[config.mk]
export PLATFORM = asap7
export DESIGN_NAME = jtpang_bank_server
export DESIGN_NICKNAME = d
export VERILOG_FILES = /design/src/rtl/jtpang_bank_pkg.sv /design/src/rtl/jtpang_bank_rr.sv /design/src/rtl/jtpang_bank_server.sv
export SDC_FILE = /design/constraint.sdc
export NUM_CORES = 1
export LEC_CHECK = 0
export BUFFER_PORTS_ARGS = -buffer_cell BUFx2_ASAP7_75t_R
export CAP_MARGIN = 20
export CORE_MARGIN = 1.5
export CORE_UTILIZATION = 35
export CORNER = WC
export CTS_BUF_LIST = BUFx16f_ASAP7_75t_R
export DETAILED_ROUTE_END_ITERATION = 6
export PLACE_DENSITY_LB_ADDON = 0.08
export SLEW_MARGIN = 0
export SYNTH_ARGS = -nofsm -noshare
export SYNTH_HDL_FRONTEND = slang
export SYNTH_SLANG_ARGS = --single-unit
export TNS_END_PERCENT = 30
[constraint.sdc]
# times in ps, capacitances in fF
create_clock -name clk -period 710 [get_ports clk]
set_clock_uncertainty 20 [all_clocks]
set_input_delay 106.5 -clock clk [delete_from_list [all_inputs] [get_ports clk]]
set_output_delay 106.5 -clock clk [all_outputs]
set_load 1 [all_outputs]
[src/rtl/jtpang_bank_pkg.sv]
// Shared types and constants for the four-bank ROM read server.
package jtpang_bank_pkg;

  localparam int unsigned BANKS = 4;

  typedef enum logic [1:0] {
    StIdle,
    StRd,
    StWr
  } state_t;

  function automatic logic [BANKS-1:0] bank_onehot(input logic [1:0] idx);
    bank_onehot = '0;
    bank_onehot[idx] = 1'b1;
  endfunction

endpackage

[src/rtl/jtpang_bank_rr.sv]
// Combinational 4-way round-robin picker: first requester at or after ptr wins.
module jtpang_bank_rr
  import jtpang_bank_pkg::*;
(
  input  logic [BANKS-1:0] req,
  input  logic [1:0]       ptr,
  output logic             valid,
  output logic [BANKS-1:0] grant,
  output logic [1:0]       idx
);

  logic [1:0] cand;

  always_comb begin
    valid = 1'b0;
    idx   = 2'd0;
    cand  = 2'd0;
    // Walk from farthest to nearest so the bank closest to ptr overrides.
    for (int k = int'(BANKS) - 1; k >= 0; k--) begin
      cand = ptr + 2'(k);
      if (req[cand]) begin
        valid = 1'b1;
        idx   = cand;
      end
    end
    grant = valid ? bank_onehot(idx) : '0;
  end

endmodule

[src/rtl/jtpang_bank_server.sv]
// Serves four bank read ports and the download write port over a single
// variable-latency 16-bit memory port, returning tagged read bursts.
module jtpang_bank_server
  import jtpang_bank_pkg::*;
#(
  parameter int unsigned AW    = 22,
  parameter int unsigned BURST = 2
) (
  input  logic          clk,
  input  logic          rst,
  input  logic [AW-1:0] ba0_addr,
  input  logic [AW-1:0] ba1_addr,
  input  logic [AW-1:0] ba2_addr,
  input  logic [AW-1:0] ba3_addr,
  input  logic [3:0]    ba_rd,
  output logic [3:0]    ba_ack,
  output logic [3:0]    ba_dst,
  output logic [3:0]    ba_dok,
  output logic [3:0]    ba_rdy,
  output logic [15:0]   data_read,
  input  logic          downloading,
  input  logic [AW-1:0] prog_addr,
  input  logic [1:0]    prog_ba,
  input  logic [15:0]   prog_data,
  input  logic [1:0]    prog_mask,
  input  logic          prog_we,
  output logic          prog_ack,
  output logic          prog_rdy,
  output logic [AW+1:0] mem_addr,
  output logic          mem_rd,
  output logic          mem_wr,
  output logic [15:0]   mem_din,
  output logic [1:0]    mem_mask,
  input  logic [15:0]   mem_dout,
  input  logic          mem_ok
);

  localparam int unsigned CntW = 2;

  state_t        state_q;
  logic [1:0]    ptr_q;
  logic [1:0]    bank_q;
  logic [AW-1:0] base_q;
  logic [CntW-1:0] cnt_q;
  logic [CntW-1:0] cnt_nxt;
  logic          cnt_last;

  logic          gnt_valid;
  logic [3:0]    gnt;
  logic [1:0]    gnt_idx;
  logic [AW-1:0] sel_addr;

  jtpang_bank_rr u_rr (
    .req   (ba_rd),
    .ptr   (ptr_q),
    .valid (gnt_valid),
    .grant (gnt),
    .idx   (gnt_idx)
  );

  always_comb begin
    case (gnt_idx)
      2'd0:    sel_addr = ba0_addr;
      2'd1:    sel_addr = ba1_addr;
      2'd2:    sel_addr = ba2_addr;
      default: sel_addr = ba3_addr;
    endcase
  end

  assign cnt_nxt  = cnt_q + CntW'(1);
  assign cnt_last = (cnt_q == CntW'(BURST - 1));

  always_ff @(posedge clk) begin
    if (rst) begin
      state_q   <= StIdle;
      ptr_q     <= 2'd0;
      bank_q    <= 2'd0;
      base_q    <= '0;
      cnt_q     <= '0;
      ba_ack    <= '0;
      ba_dst    <= '0;
      ba_dok    <= '0;
      ba_rdy    <= '0;
      data_read <= '0;
      prog_ack  <= 1'b0;
      prog_rdy  <= 1'b0;
      mem_addr  <= '0;
      mem_rd    <= 1'b0;
      mem_wr    <= 1'b0;
      mem_din   <= '0;
      mem_mask  <= '0;
    end else begin
      ba_ack   <= '0;
      ba_dst   <= '0;
      ba_dok   <= '0;
      ba_rdy   <= '0;
      prog_ack <= 1'b0;
      prog_rdy <= 1'b0;
      case (state_q)
        StIdle: begin
          if (prog_we) begin
            prog_ack <= 1'b1;
            mem_wr   <= 1'b1;
            mem_addr <= {prog_ba, prog_addr};
            mem_din  <= prog_data;
            mem_mask <= prog_mask;
            state_q  <= StWr;
          end else if (!downloading && gnt_valid) begin
            ba_ack   <= gnt;
            bank_q   <= gnt_idx;
            base_q   <= sel_addr;
            cnt_q    <= '0;
            mem_rd   <= 1'b1;
            mem_addr <= {gnt_idx, sel_addr};
            ptr_q    <= gnt_idx + 2'd1;
            state_q  <= StRd;
          end
        end
        StRd: begin
          if (mem_ok) begin
            data_read <= mem_dout;
            ba_dok    <= bank_onehot(bank_q);
            if (cnt_q == '0) ba_dst <= bank_onehot(bank_q);
            if (cnt_last) begin
              ba_rdy  <= bank_onehot(bank_q);
              mem_rd  <= 1'b0;
              state_q <= StIdle;
            end else begin
              // Next word goes out with this one's data: no idle cycle on mem_rd.
              cnt_q    <= cnt_nxt;
              mem_addr <= {bank_q, base_q + AW'(cnt_nxt)};
            end
          end
        end
        StWr: begin
          if (mem_ok) begin
            prog_rdy <= 1'b1;
            mem_wr   <= 1'b0;
            state_q  <= StIdle;
          end
        end
        default: state_q <= StIdle;
      endcase
    end
  end

endmodule

* Word level (Yosys, flattened, before mapping)
Cells that the tools add are included.
** Operators by class
- Add/subtract/negate cells :: 6
- Multipliers :: 0
- Div/mod/pow operators :: 0
- Magnitude comparators :: 8
- Eq/ne operators :: 13
- Shift operators :: 0
- Multiplexer cells :: 47
- Bitwise operators :: 9
- Reduce and logical (&&, ||, !) cells :: 23
** Operators by type and width (count)
- two-way mux 24 bit :: 4
- case mux 22 bit (3 select lines) :: 1
- case mux 24 bit (2 select lines) :: 1
- two-way mux 2 bit :: 13
- adder 22 x 2 -> 22 bit :: 1
- less-than comparator 2 x 3 -> 1 bit, second input constant :: 6
- two-way mux 1 bit :: 18
- != test 2 bit, second input constant :: 7
- AND reduction 5 bit :: 2
- inverter 1 bit :: 9
- binary-select mux 1 bit (select 2 bit) :: 4
- AND reduction 4 bit :: 2
- OR reduction 4 bit :: 2
- adder 2 x 1 -> 2 bit, second input constant :: 3
- equality test 2 x 1 -> 1 bit, second input constant :: 3
- logical NOT 2 bit :: 3
- case mux 2 bit (3 select lines) :: 1
- AND reduction 3 bit :: 2
- OR reduction 5 bit :: 1
- adder 2 bit, second input constant :: 2
- demux 1 bit (select 2 bit) :: 2
- equality test 2 bit, second input constant :: 2
- greater-or-equal comparator 2 x 1 -> 1 bit, second input constant :: 2
- case mux 1 bit (2 select lines) :: 2
- other kinds (8) :: 13
** Word-level totals
- Bits in registers :: 108
- Latch bits :: 0
- Bits in writable memories :: 0
- ROM bits :: 0
- Output and inout bits :: 78
- Logic and storage cells :: 123
- Memories :: 0

* Longest topological paths before layout
- Word-level depth :: 12
- Mapped depth :: 12

* Modules after synthesis
A second synthesis with hierarchy kept.
** Unflattened totals
- Cells, all modules :: 829
- Area total of the unflattened synthesis :: 95.878 µm²
** By module, submodules not included
- jtpang_bank_server :: instances 1, cells an instance 794, area each 92.189 µm², seq. area each 31.493 µm²
- jtpang_bank_rr :: instances 1, cells an instance 35, area each 3.689 µm², seq. area each 0.000 µm²

* Worst setup path before layout
OpenSTA, ideal clock, no wires.
- Kind :: flip-flop to flip-flop
- Start point :: register cnt_q[0]
- End point :: register mem_addr[20]
- Data arrival time :: 619.3 ps
- Slack :: 42.5 ps
- Cell stages (with the launch flop) :: 12
- Period minus slack after synthesis :: 667.5 ps
- Path through :: DFFHQNx1 BUFx2 INVx1 NOR2x1 FAx1 OR5x1 BUFx3 OR3x1 OR5x1 XOR2x2 AO221x1 OA21x2
** Between the ends
- Word-level cells in the longest chain between the ends :: 5
- Elaborated cells between the ends (all ways) :: 8
- Classes of those cells :: add/sub: 2; eq/ne: 2; mux: 3; reduce/logical: 1
** Ends and longest elaborated chain
- start: declaration :: RTL line jtpang_bank_server.sv:44 : logic [CntW-1:0] cnt_q;
- start signal: assignment :: RTL line jtpang_bank_server.sv:130 : cnt_q <= cnt_nxt;
- adder 2 x 1 -> 2 bit :: RTL line jtpang_bank_server.sv:70 : assign cnt_nxt = cnt_q + CntW'(1);
- adder 22 x 2 -> 22 bit :: RTL line jtpang_bank_server.sv:131 : mem_addr <= {bank_q, base_q + AW'(cnt_nxt)};
- two-way mux 24 bit :: RTL line jtpang_bank_server.sv:124 : if (cnt_last) begin
- two-way mux 24 bit :: RTL line jtpang_bank_server.sv:120 : if (mem_ok) begin
- case mux 24 bit (2 select lines) :: RTL line jtpang_bank_server.sv:99 : case (state_q)
- end signal: assignment :: RTL line jtpang_bank_server.sv:104 : mem_addr <= {prog_ba, prog_addr};
- end signal: assignment :: RTL line jtpang_bank_server.sv:114 : mem_addr <= {gnt_idx, sel_addr};
- end signal: assignment :: RTL line jtpang_bank_server.sv:131
- end: declaration :: RTL line jtpang_bank_server.sv:29 : output logic [AW+1:0] mem_addr,
Parallel ways exist; a longest one is shown, timed or not. The select of a mux whose other input is x is not followed.
A chain may end at the register's enable or synchronous reset.

* Worst setup path in the final report
Ends and elaborated chain as after synthesis.

==> results.yml <==
status:
  status: "finished, final reports clean"
timing:
  hold_viol_final: 0
  tns_ps: 0
  tightestPinTransition_ps: 256
  finalCritPeriodShare_pct: 89.9
  max_freq_mhz: 1570
  slew_headroom_pct: 20.1
  fin_crit_ps: 638
  slew_violations: 0
  finalSetupViolCount: 0
  rsz0062_at_grt: "no"
floorplan:
  start_util_pct: 35.8
  die_w_um: 19.8
  die_y_um: 19.8
  dieArea_um2: 393
  ios: 233
  rows: 61
  core_area_um2: 277
detailed_routing:
  vias: 7580
  totalWireLength_mm: 2.72
  m2_length_mm: 1.16
  dr_wl_m3_mm: 1.12
  dr.pass1.iters: 4
  wl_m4_um: 306
  wire_per_inst_um: 2.57
  drc: 0
  postRouteAntennaNets: 0
  drt-initial-drc-count: 214
  viasPerCell: 7.18
critical_path:
  crit_family: "simple AND/OR/NAND/NOR gates"
  path_class: "register to register"
  cp.required_ps: 738
  crit_top_cell: "OR5x1"
  start_kind: "register"
  cp_cell_sequence: "INVx1 -> NOR2x1 -> FAx1 -> OR5x1 -> OR3x1 -> OR5x1 -> XOR2x2 -> AO221x1 -> OA21x2"
  critPathMaxStageDelay_ps: 112
  critPathBufInv: 1
  r2r-start: "cnt_q[0]"
  worst_ep_arrival_time_ps: 666
  critPathSlowestCell: "OR5x1"
  cp-end-kind: "register"
  cp_max_fo: 7
  cp-startpoint: "cnt_q[0]"
logic_synthesis:
  yosysUniqueCellTypes: 31
  syn_inst: 791
  async_flop_share_pct: 0
  ys.flop_type: "DFFHQNx1"
  yosysSeqAreaShare_pct: 31.8
  synth_area_um2: 99.0
  synth-warning-count: 1
  syn_nets: 947
  synth-seq-cells: 108
  synth.avg_cell_area_um2: 0.125
clocking:
  cts-hold-fix-buffers: 0
  clk_latency_ps: 69
  cts_setup_buffers: 0
  h-tree-depth: 3
  clkTransAtPathRegs_ps: 18
  cts_tree: "done"
  root_buffer: "BUFx16f"
  clock_sinks: 108
  cts_buffer_depth: 2
  numCtsBuffers: 9
  cts_resized: 0
global_route:
  grt_pass1_vias: 6930
  grt_usage_pct: 8.08
  grt-ovfl-total: 0
  grt_max_degree: 60
  grt_pass1_wl_mm: 3.95
cells_and_area:
  area.growth.synth_to_final_pct: 16.9
  fill_cells: 1450
  diodes: 0
  finalNetCount: 1086
  stdcell_count: 1056
  drive_gt1_share_pct: 53.7
place:
  placed_cells_incl_taps: 1041
  place_congestion: 0.548
  place_hpwl_mm: 2.06
  io_buffers: 232
hold_path:
  worstHoldStart: "mem_ok"
  hp-class: "primary input to register"
pwr:
  powerDensity_nw_per_um2: 3830
  p_leak_nw: 1370
  irDropWorstVdd_mv: 1.56
run:
  drv_cap: 0
[worst reg2reg max path, stage delays in order, from the launching register on]
cell and delay (ps):
DFFHQNx1 86, INVx1 39, NOR2x1 29, FAx1 36
OR5x1 112, OR3x1 73, OR5x1 95, XOR2x2 59
AO221x1 38, OA21x2 32
[power by group]
group / leakage (nW) / total, W / switching, W / internal (W)
sequential: 294 / 0.000173 / 0.0000102 / 0.000163
combinational: 1000 / 0.000136 / 0.0000633 / 0.0000721
clock: 75.3 / 0.000132 / 0.0000549 / 0.0000774
[path summary, 6_finish.rpt]
| check | slack [ps] | cells after the start | endpoint |
|---|---|---|---|
| setup / recovery | 72 | 9 | mem_addr[20] |
| hold / removal | 68 | 2 | prog_rdy |
| setup reg to reg | 72 | 9 | mem_addr[20] |
| hold reg to reg | 80 | 2 | mem_addr[14] |
[metrics by stage]
step / hold slack (ps) / instance area [um2] / utilization, % / total power, W / setup slack (ps)
after floorplan: 74.5 / 99.0 / - / 0.000287 / 42.5
after global placement: 78.9 / 112 / 40.5 / 0.000315 / 73.1
after detailed placement: 79.7 / 112 / 40.5 / 0.000315 / 67.3
after CTS: 64.5 / 116 / 41.8 / 0.000446 / 68.9
after global routing: 66.2 / 116 / 41.8 / 0.000457 / 54.3
final: 67.6 / 116 / 41.8 / 0.000442 / 71.8
[cell usage after synthesis (2+ instances only)]
| library cell | count | share of area, % |
|---|---|---|
| OA21x2 | 27 | 2.8 |
| OA221x2 | 3 | 0.71 |
| OA31x2 | 7 | 1.5 |
| NAND2x1 | 55 | 4.9 |
| AOI22x1 | 3 | 0.44 |
| XOR2x2 | 8 | 1.3 |
| AO21x1 | 44 | 3.9 |
| BUFx3 | 2 | 0.18 |
| DFFHQNx1 | 108 | 32 |
| OR2x2 | 23 | 2.0 |
| AO211x2 | 37 | 8.7 |
| AND3x1 | 44 | 3.9 |
| OR5x1 | 3 | 0.35 |
| AND4x1 | 11 | 1.1 |
| OA211x2 | 99 | 12 |
| NOR2x1 | 4 | 0.35 |
| AO221x1 | 13 | 1.9 |
| OR4x1 | 14 | 1.4 |
| INVx1 | 96 | 4.2 |
| OR3x1 | 16 | 1.4 |
| AOI21x1 | 6 | 0.71 |
| AOI211x1 | 3 | 0.53 |
| OA22x2 | 4 | 0.59 |
| BUFx2 | 121 | 8.9 |
| XNOR2x2 | 6 | 0.97 |
| AND2x2 | 22 | 1.9 |
| OAI21x1 | 8 | 0.94 |
[logic make-up (layout without fill, tap and decap cells)]
kind of cell	count (synthesis)	count (layout)	synth area share, %
compound gates	256	256	34.8
fa+ha+maj	1	1	0.206
xor+xnor	14	14	2.27
flops	108	108	31.8
buf+inv	219	362	13.3
simple gates	193	193	17.6
[routing by layer]
| layer | up-vias | global-route usage [%] | part of all wire (%) |
|---|---|---|---|
| M5 | 0 | 2.68 | 4.6 |
| M1 | 2998 | - | - |
| M4 | 109 | 3.70 | 11 |
| M2 | 4000 | 19.4 | 43 |
| M6 | 0 | 0 | 0 |
| M7 | - | 0 | 0 |
| M3 | 473 | 14.1 | 41 |
[sequential cells by signal, summed over array words and instances, names as in the netlist, 4 cells and up]
name / cells
mem_din: 16
base_q: 22
data_read: 16
ba_dok: 4
ba_ack: 4
mem_addr: 24
ba_rdy: 4
ba_dst: 4
[final cells by class]
class                   count  area (um2)  area share (%)
well taps                 122        3.56            3.08
repair buffers            251        18.5            16.0
clock inverters             5       0.335           0.290
inverters                  96        4.23            3.66
flip-flops and latches    108        31.5            27.2
multi-input cells         464        54.3            46.9
clock buffers              10        3.21            2.77
[cell usage in the layout, fill, tap and decap left out, types with 10 or more instances in the layout]
cell type	Yosys	routed
OR2x2	23	23
OA21x2	27	27
BUFx16f	0	10
INVx1	96	96
AO21x1	44	44
OA211x2	99	99
OR4x1	14	14
AND2x2	22	22
NAND2x1	55	55
OR3x1	16	16
AND3x1	44	44
BUFx2	121	246
DFFHQNx1	108	108
AND4x1	11	11
AO221x1	13	13
AO211x2	37	37
Power figures use the tool's default switching activity.
